===== config.mk =====
export PLATFORM = asap7
export DESIGN_NAME = sig_rom_prefetch
export DESIGN_NICKNAME = d
export VERILOG_FILES = /design/src/rtl/sig_rom_prefetch.sv
export SDC_FILE = /design/constraint.sdc
export NUM_CORES = 1
export LEC_CHECK = 0
export CORE_MARGIN = 2
export CORE_UTILIZATION = 30
export CORNER = BC
export DETAILED_ROUTE_END_ITERATION = 6
export DONT_BUFFER_PORTS = 1
export PLACE_DENSITY = 0.45
export SYNTH_ARGS = -nofsm -noshare
export SYNTH_HDL_FRONTEND = slang
export SYNTH_SLANG_ARGS = --single-unit

===== constraint.sdc =====
# times in ps, capacitances in fF
create_clock -name clk_i -period 251 [get_ports clk_i]
set_clock_uncertainty 15 [all_clocks]
set_input_delay 12.55 -clock clk_i [delete_from_list [all_inputs] [get_ports clk_i]]
set_output_delay 12.55 -clock clk_i [all_outputs]
set_load 2 [all_outputs]

===== src/rtl/sig_rom_prefetch.sv =====
// Signal-ROM prefetcher: streams a run of ROM words into a show-ahead FIFO.
// Optional abort input enabled by defining SIG_PREFETCH_ABORT_EN.
module sig_rom_prefetch #(
  parameter int ROM_SIG_WIDTH   = 100,
  parameter int SIG_ADDRS_WIDTH = 10,
  parameter int FIFO_DEPTH      = 4
) (
  input  logic                       clk_i,
  input  logic                       general_rst_i,
  input  logic                       start_i,
  input  logic [SIG_ADDRS_WIDTH-1:0] base_addrs_i,
  input  logic [SIG_ADDRS_WIDTH-1:0] num_words_i,
  output logic                       rd_rom_signals_ld_o,
  output logic [SIG_ADDRS_WIDTH-1:0] addrs_rom_signal_o,
  input  logic [ROM_SIG_WIDTH-1:0]   rom_signals_data_i,
  output logic [ROM_SIG_WIDTH-1:0]   sig_data_o,
  output logic                       sig_valid_o,
  input  logic                       sig_ready_i,
  output logic                       busy_o,
  output logic                       done_o
`ifdef SIG_PREFETCH_ABORT_EN
  ,
  input  logic                       abort_i
`endif
);

  localparam int AW = (FIFO_DEPTH > 1) ? $clog2(FIFO_DEPTH) : 1;
  localparam int CW = AW + 1;
  localparam int SW = SIG_ADDRS_WIDTH;

  typedef enum logic [1:0] {
    S_IDLE,
    S_FETCH,
    S_DRAIN
  } state_t;

  state_t                   r_state;
  state_t                   w_next;
  logic [SW-1:0]            r_addr;
  logic [SW-1:0]            r_remain;
  logic [SW-1:0]            r_pending;
  logic                     r_inflight;
  logic                     r_done;
  logic [ROM_SIG_WIDTH-1:0] r_mem [FIFO_DEPTH];
  logic [AW-1:0]            r_wptr;
  logic [AW-1:0]            r_rptr;
  logic [CW-1:0]            r_count;

  logic                     w_abort;
  logic                     w_start;
  logic                     w_start_run;
  logic                     w_start_empty;
  logic [CW:0]              w_occ;
  logic                     w_rd;
  logic                     w_push;
  logic                     w_pop;
  logic                     w_last_pop;

`ifdef SIG_PREFETCH_ABORT_EN
  assign w_abort = abort_i & (r_state != S_IDLE);
`else
  assign w_abort = 1'b0;
`endif

  assign w_start       = start_i & (r_state == S_IDLE);
  assign w_start_run   = w_start & (num_words_i != '0);
  assign w_start_empty = w_start & (num_words_i == '0);

  // Credit: buffered words plus the outstanding read must leave room.
  assign w_occ = {1'b0, r_count} + {{CW{1'b0}}, r_inflight};

  assign w_rd = (r_state == S_FETCH) & (r_remain != '0) &
                (w_occ < (CW + 1)'(FIFO_DEPTH)) & ~w_abort;

  assign w_push     = r_inflight;
  assign w_pop      = (r_count != '0) & sig_ready_i;
  assign w_last_pop = w_pop & (r_state == S_DRAIN) &
                      (r_pending == SW'(1));

  assign rd_rom_signals_ld_o = w_rd;
  assign addrs_rom_signal_o  = r_addr;
  assign sig_valid_o         = (r_count != '0);
  assign sig_data_o          = sig_valid_o ? r_mem[r_rptr] : '0;
  assign busy_o              = (r_state != S_IDLE);
  assign done_o              = r_done;

  // State register.
  always_ff @(posedge clk_i or posedge general_rst_i) begin
    if (general_rst_i) r_state <= S_IDLE;
    else               r_state <= w_next;
  end

  // Next-state decode; abort overrides every transition.
  always_comb begin
    w_next = r_state;
    case (r_state)
      S_IDLE:  if (w_start_run) w_next = S_FETCH;
      S_FETCH: if (w_rd && r_remain == SW'(1)) w_next = S_DRAIN;
      S_DRAIN: if (w_last_pop) w_next = S_IDLE;
      default: w_next = S_IDLE;
    endcase
    if (w_abort) w_next = S_IDLE;
  end

  // Run counters, address generator, read tracking and done pulse.
  always_ff @(posedge clk_i or posedge general_rst_i) begin
    if (general_rst_i) begin
      r_addr     <= '0;
      r_remain   <= '0;
      r_pending  <= '0;
      r_inflight <= 1'b0;
      r_done     <= 1'b0;
    end else begin
      r_done     <= w_start_empty | (w_last_pop & ~w_abort);
      r_inflight <= w_rd;
      if (w_start) begin
        r_addr    <= base_addrs_i;
        r_remain  <= num_words_i;
        r_pending <= num_words_i;
      end else begin
        if (w_rd) begin
          r_addr   <= r_addr + SW'(1);
          r_remain <= r_remain - SW'(1);
        end
        if (w_pop) r_pending <= r_pending - SW'(1);
      end
    end
  end

  // FIFO pointers and occupancy.
  always_ff @(posedge clk_i or posedge general_rst_i) begin
    if (general_rst_i) begin
      r_wptr  <= '0;
      r_rptr  <= '0;
      r_count <= '0;
    end else if (w_abort) begin
      r_wptr  <= '0;
      r_rptr  <= '0;
      r_count <= '0;
    end else begin
      if (w_push) r_wptr <= r_wptr + AW'(1);
      if (w_pop)  r_rptr <= r_rptr + AW'(1);
      case ({w_push, w_pop})
        2'b10:   r_count <= r_count + CW'(1);
        2'b01:   r_count <= r_count - CW'(1);
        default: r_count <= r_count;
      endcase
    end
  end

  // FIFO storage; returned ROM data lands at the tail.
  always_ff @(posedge clk_i) begin
    if (w_push && !w_abort) r_mem[r_wptr] <= rom_signals_data_i;
  end

endmodule


# After elaboration in Yosys (flattened, before gate mapping)

Memory sizes are Yosys's and may differ from the RTL's.
Index checks and enable logic that the tools add are counted.

Div/mod/pow operators: 0
Equal/unequal tests: 9
Mux-type cells: 14
Magnitude comparators: 1
Reduce and logical (&&, ||, !) cells: 11
Add/sub/neg operators: 8
Multiply operators: 0
Shift operators: 0
Bitwise gates (word level): 9

Operators with widths:

| operator              | number |
|---|---|
| $mux 100              | 1 |
| $mux 10               | 6 |
| $eq 10x1->1 const B   | 2 |
| $reduce_bool 10->1    | 2 |
| $sub 10x1->10 const B | 2 |
| $add 10x1->10 const B | 1 |
| $logic_not 10->1      | 1 |
| $and 1x1->1           | 8 |
| $reduce_bool 2->1     | 4 |
| $mux 2                | 3 |
| $pmux 2 s3            | 1 |
| $pmux 3 s2            | 1 |
| $add 2x1->2 const B   | 2 |
| $add 3x1->4           | 1 |
| $eq 2x1->1 const B    | 2 |
| $eq 2x2->1 const B    | 2 |
| $lt 4x3->1 const B    | 1 |
| $ne 2x2->1 const B    | 2 |
| $add 3x1->3 const B   | 1 |
| $reduce_and 3->1      | 1 |
| $reduce_bool 3->1     | 1 |
| $sub 3x1->3 const B   | 1 |
| $logic_not 2->1       | 1 |
| $mux 1                | 2 |
| other kinds (3)       | 3 |

Memory bits (read-only): 0
Latch bits: 0
Memory bits (writable): 400
Output and inout bits: 114
Register bits after elaboration: 41
Memories kept: 1
Logic and storage cells: 62

Memory list:

| memory | depth | bits a word | read ports | clocked after Yosys merged registers in | wr ports | RTL line | source |
|---|---|---|---|---|---|---|---|
| r_mem  | 4     | 100         | 1          | 0                                       | 1        | 44       | `logic [ROM_SIG_WIDTH-1:0] r_mem [FIFO_DEPTH];` |

# Longest topological paths before layout

Gate-level depths: netlist of run 1.

Depth after elaboration: 6
Gate-level depth with buffers: 7

# Least setup slack after synthesis of run 1

No wires, ideal clock.

Kind: flip-flop to flip-flop
From: register r_remain[4]
To: register r_addr[8] (netlist: addrs_rom_signal_o[8])
Library setup time: 14.8 ps
Stages on the path, launching flop included: 7
Period minus slack after synthesis: 205.2 ps
Setup slack: 45.8 ps
Data arrival time: 175.3 ps
Cell sequence: DFFASRHQNx1 > AND4x1 > BUFx3 > AND3x2 > BUFx4f > OA33x2 > AO22x1

Word-level cells in the longest chain between the ends: 4

RTL lines:

| item                               | RTL line | source |
|---|---|---|
| from (decl)                        | 40       | `logic [SW-1:0] r_remain;` |
| from (signal assigned)             | 118      | `r_remain <= num_words_i;` |
| from (signal assigned)             | 123      | `r_remain <= r_remain - SW'(1);` |
| $reduce_bool 10->1                 | 72       | `assign w_rd = (r_state == S_FETCH) & (r_remain != '0) &` |
| $and 1x1->1 (2 in a row)           | 72       |  |
| $reduce_bool 2->1 (no source line) | n/a      |  |
| to (signal assigned)               | 117      | `r_addr <= base_addrs_i;` |
| to (signal assigned)               | 122      | `r_addr <= r_addr + SW'(1);` |
| to (decl)                          | 39       | `logic [SW-1:0] r_addr;` |

No other way between the ends.
A chain may end at the register's enable or synchronous reset.

# Final worst setup path of run 1

From: register r_rptr[0]
To: output port sig_data_o[62]

Word-level cells in the longest chain between the ends: 2

RTL lines:

| item                   | RTL line | source |
|---|---|---|
| from (decl)            | 46       | `logic [AW-1:0] r_rptr;` |
| from (signal assigned) | 142      | `if (w_pop) r_rptr <= r_rptr + AW'(1);` |
| $mem_v2 4x100          | n/a      |  |
| $mux 100               | 83       | `assign sig_data_o = sig_valid_o ? r_mem[r_rptr] : '0;` |
| to (decl)              | 16       | `output logic [ROM_SIG_WIDTH-1:0] sig_data_o,` |

No other way between the ends.

==> metrics, run 1 <==
total track usage=0.06972; Worst Path Arrival=256 ps; CTS clk-pin slew, worst paths=17 ps; clock sinks=441; Fmax=3523 MHz; Initial Utilization=0.3032; first-pass GRT wire length=11,480 um; CTS tree=built; final setup fails=100; Initial DRT Pass Iterations=4; 1st-iter DRT viols=498; post-route ant nets=0; Slew Limit Fails=0; fin crit period=283.9 ps; critical path class=flip-flop to primary output; number of global-route vias before repair=20,550; Final WS setup=-32.87 ps; max_cap viols=0; Area Overhead vs Synth=34.86%; synthesis-stage register bit count=441; die height=35.60 um; DIE AREA=1267 um2; Final Cell Area=403.9 um2; RSZ-0062 raised after global routing=true; Total Wirelength=8144 um; Final Cycle Share=1.131; clock root cell=BUFx8; Overall Power=9.094 mW; synthesis warning total=1; Cells after DPL=2,576; Worst IR Drop VDD=9.793 mV; non-filler instance count after layout=3,656; violated checks=negative setup slack; Crit Path Max Fanout=8; Final HPWL DP=4665 um; Placer Congestion=0.5325; status=complete, but fails checks; layout cell share with drive strength beyond 1=0.4912; unique cell type count in the Yosys netlist=40; H-Tree Depth=1; Pleak=273.8 nW; worst rel slew slack=0.5299; drc violations=0; via count=23,870; hold_ws=1.888 ps; commonest non-fill, non-tap cell in the layout=BUFx2; slowest stage delay, CP=47 ps; drt wl/cell=2.228 um; Avg Vias per Cell=6.529; fin util=0.4089; Place WS=24.91 ps; power per cell area=22,520 nW/um2; Top-Level Pins=238; worst skew pair latency=83 ps; cell area after synthesis=299.5 um2; Max stage delay cell, worst path=DFFASRHQNx1; GR Overflow Total=0; TNS Setup=-2386 ps; post-synthesis average cell area=0.1280 um2; core footprint=987.7 um2; Final nets=3,470; sequential share of the synthesized area=0.4413; post-synthesis cell count=2,340; die width=35.60 um; port bufs=0; dpl cell area=307.7 um2; cts bufs inserted=26; pin count of the biggest net entering global routing=50; Critical Path End Type=primary output; commonest non-fill, non-tap cells in the layout=971 x BUFx2, 400 x DFFHQNx1, 313 x NOR2x1; CP cell instances=BUFx10 > BUFx6f > BUFx12f > BUFx16f > NAND2x1 > OA211x2 > OA21x2; clock tree buffer depth=3; # diodes=0; Final Hold Viols=0; Row Count=116; CP Launch Type=flip-flop; Crit path required time=223 ps; worst min path class=primary input to asynchronous set/reset pin; slew of the pin with the lowest slew margin=150.4 ps
[power by group]
part,switching [mW],internal (mW),leakage [nW]
sequential,0.0393,2.63,70.7
combinational,1.92,2.26,192
clock,1.02,1.22,11.1
total,2.98,6.11,274
[sequential cells by signal (all words and copies together), names as in the netlist]
signal,count
addrs_rom_signal_o,10
r_rptr,2
r_count,3
r_inflight,1
r_mem,400
r_wptr,2
done_o,1
r_state,2
r_remain,10
r_pending,10
[cells by family after synthesis]
logic type | after synthesis | synth area share
AOI/OAI and AO/OA | 746 | 0.2539
xor gates and xnor gates | 13 | 0.006961
buffers and inverters | 414 | 0.08027
DFF | 441 | 0.4413
other | 1 | 0.0001460
and+or+nand+nor | 725 | 0.2174
[critical path, delay by kind of cell, from the launching register on]
kind / cells / cell delay [ps]
flip-flops: 1 / 47
AND/OR/NAND/NOR: 1 / 6
buffers and inverters: 4 / 67
AO/OA/AOI/OAI: 2 / 47
[cells in the mapped netlist]
library cell  instances  area, um2
AND2x2               17      1.487
AND3x1               18      1.575
AND3x2                1     0.1021
AND4x1               15      1.531
AND5x1                2     0.2333
AND5x2                1     0.2916
AO21x1              312      27.29
AO221x1               7      1.021
AO22x1                3     0.3937
AO31x2                2     0.4666
AO32x1                2     0.2333
AO33x2                1     0.1458
AOI211x1              3     0.5249
AOI221x1              2     0.4082
BUFx2               164      11.96
BUFx3                13      1.137
BUFx4f                2     0.2333
BUFx6f                4     0.5832
DFFASRHQNx1          41      15.54
DFFHQNx1            400      116.6
INVx1               229      10.02
INVx2                 2     0.1166
NAND2x1             316      27.64
NAND3x1               6     0.9623
NOR2x1              313      27.38
NOR3x1                3     0.4811
NOR3x2                1     0.2916
OA211x2             206      24.03
OA21x2              201      20.51
OA31x2                1     0.2187
OA33x2                2     0.2916
OAI21x1               3     0.3499
OAI22x1               1     0.1458
OR2x2                 5     0.4374
OR3x1                12      1.050
OR4x1                 7     0.7144
OR5x1                 8     0.9331
TIEHIx1               1    0.04374
XNOR2x2              12      1.925
XOR2x2                1     0.1604
[cell type report]
type | instances | area (um2)
flip-flops and latches | 441 | 132.2
inverters | 231 | 10.21
multi-input cells | 1484 | 145.2
tie cells | 41 | 1.793
repair buffers | 1121 | 94.23
well taps | 291 | 8.486
clock buffers | 39 | 10.60
clock inverters | 8 | 1.196
fillers | 4768 | 583.8
[path summary, 6_finish.rpt]
| check | to | cells past startpoint | slack, ps | start |
|---|---|---|---|---|
| worst max register to register | r_state[0] | 8 | 7 | r_count[1] |
| worst max-delay path | sig_data_o[62] | 7 | -33 | r_rptr[0] |
| max in group asynchronous | r_rptr[1] | 7 | 177 | general_rst_i |
| worst min register to register | r_mem[2][25] | 2 | 31 | r_mem[2][25] |
| min in group clk_i | addrs_rom_signal_o[1] | 9 | 3 | base_addrs_i[1] |
| worst min-delay path | addrs_rom_signal_o[9] | 7 | 2 | general_rst_i |
[metal layers]
metal,vias to the layer above,part of all wire,wire length [um],track usage
M7,-,0,0,0
M6,0,0,0,0
M5,2,0.028,232,0.01444
M4,192,0.083,675,0.02715
M3,941,0.49,3980,0.1420
M2,13040,0.40,3255,0.1556
M1,9701,-,-,-
[repair_timing]
item | CTS | global route
gates resized for setup | 49 | 82
endpoints found under the hold margin | 479 | 251
gates cloned | 15 | 14
pin swaps | 54 | 68
setup buffers | 22 | 19
endpoints found under the setup margin | 102 | 101
hold buffers | 533 | 433
Note: power is estimated with default switching activity, not from simulation.
==> run 2, diff against run 1 <==
Settings changed: CORE_UTILIZATION 30 to 63, PLACE_DENSITY 0.45 to 0.8.
==> run 2 against run 1 <==
Effect of this change: the flow finishes with violations (negative hold slack, negative setup slack); global-route usage grew 4.6 points; combinational power shrank 19%; first-iteration DRC count grew 24%; non-clock buffer count shrank 180; final area shrank 7.1%; count of clock-buffer cells in the layout shrank 7; sequential cell count is the same; fmax grew 1.8%; cell count shrank 8.7%; total power shrank 13%; setup slack gained 4.9 ps; critical path type unchanged.
==> metrics, run 2 (synthesis gave the netlist of run 1 again) <==
clock tree buffer depth=3; core footprint=468.9 um2; Critical Path End Type=primary output; Placer Congestion=0.5610; Final HPWL DP=3881 um; Final Hold Viols=3; Max stage delay cell, worst path=DFFASRHQNx1; drt wl/cell=2.471 um; Initial Utilization=0.6387; DIE AREA=665.8 um2; Initial DRT Pass Iterations=4; layout cell share with drive strength beyond 1=0.4552; CP Launch Type=flip-flop; non-filler instance count after layout=3,339; Place WS=10.51 ps; commonest non-fill, non-tap cell in the layout=BUFx2; register bank with the most flops=r_mem; first-pass GRT wire length=10,540 um; Area Overhead vs Synth=25.30%; die height=25.80 um; max_cap viols=0; via count=25,310; Top delay family on crit path=buffers and inverters; Final WS setup=-27.99 ps; CP cell instances=BUFx3 > BUFx12f > NAND2x1 > OA211x2 > OA21x2; worst skew pair latency=73 ps; TNS Setup=-1930 ps; worst min path class=primary input to asynchronous set/reset pin; die width=25.80 um; 1st-iter DRT viols=616; Worst IR Drop VDD=16.64 mV; RSZ-0062 raised after global routing=true; H-Tree Depth=1; Crit Path Max Fanout=52; Final Cycle Share=1.112; Worst Path Arrival=251 ps; Row Count=80; Cells after DPL=2,429; CTS tree=built; GR Overflow Total=0; fin util=0.8003; # diodes=0; hold_ws=-1.805 ps; violated checks=negative hold slack, negative setup slack; power per cell area=21,040 nW/um2; fin crit period=279.0 ps; final setup fails=107; number of global-route vias before repair=20,730; clock root cell=BUFx8; Total Wirelength=8252 um; slowest stage delay, CP=46 ps; cts bufs inserted=23; port bufs=0; clock sinks=441; post-route ant nets=0; Slew Limit Fails=0; Final Cell Area=375.3 um2; Avg Vias per Cell=7.581; max reg flops=400; WP buf/inv=2; critical path class=flip-flop to primary output; Top-Level Pins=238; Crit path required time=223 ps; Final nets=3,287; pin count of the biggest net entering global routing=73; status=complete, but fails checks; worst rel slew slack=0.4673; total track usage=0.1160; drc violations=0; CTS clk-pin slew, worst paths=16 ps; Pleak=251.6 nW; dpl cell area=301.4 um2; commonest non-fill, non-tap cells in the layout=868 x BUFx2, 400 x DFFHQNx1, 315 x NAND2x1; slew of the pin with the lowest slew margin=170.5 ps; Overall Power=7.895 mW; Fmax=3584 MHz
==> run 2: final timing paths <==
path | slack, ps | endpoint | cells past startpoint | startpoint
worst max-delay path | -28 | sig_data_o[60] | 5 | r_rptr[0]
max in group asynchronous | 187 | r_remain[6] | 6 | general_rst_i
min in group clk_i | 2 | r_mem[0][71] | 7 | rom_signals_data_i[71]
worst max register to register | -7 | r_remain[1] | 9 | r_state[0]
worst min register to register | 31 | r_mem[2][45] | 2 | r_mem[2][45]
worst min-delay path | -2 | addrs_rom_signal_o[8] | 6 | general_rst_i
==> run 2: cell type report <==
type | count | area, um2
Timing Repair Buffer | 941 | 73.82
Tap cell | 160 | 4.666
Clock buffer | 32 | 8.004
Multi-Input combinational cell | 1484 | 144.0
Clock inverter | 9 | 0.6561
Inverter | 231 | 10.16
Fill cell | 1576 | 93.62
Tie cell | 41 | 1.793
Sequential cell | 441 | 132.2
==> run 2: repair_timing <==
action | 4_1_cts | 5_1_grt
hold buffers | 497 | 366
hold endpoints to repair | 479 | 239
setup endpoints to repair | 102 | 105
cloned | 0 | 1
setup buffers | 5 | 0
gates resized for setup | 36 | 8
pin swaps | 14 | 0
==> run 2: where the power goes <==
part	switching (mW)	internal (mW)
logic	1.70	1.68
clock network	0.941	0.901
registers	0.0403	2.63
==> run 2: per-layer routing <==
layer / global-route usage / routed length (um) / share of wire / vias to the layer above
M7: 0 / 13 / 0.0016 / -
M6: 0 / 4 / 0.00048 / 6
M5: 0.02848 / 453 / 0.055 / 8
M4: 0.03217 / 1076 / 0.13 / 407
M3: 0.2519 / 4284 / 0.52 / 2363
M2: 0.2494 / 2419 / 0.29 / 13200
M1: - / - / - / 9332
==> run 2: worst reg2reg max path, stage delays in order (launching register included) <==
cell and delay (ps):
DFFASRHQNx1 64, BUFx3 26, AND3x1 26, BUFx6f 21, AND2x2 26, BUFx2 15, AOI221x1 11, BUFx2 19
NAND2x1 7, BUFx2 14
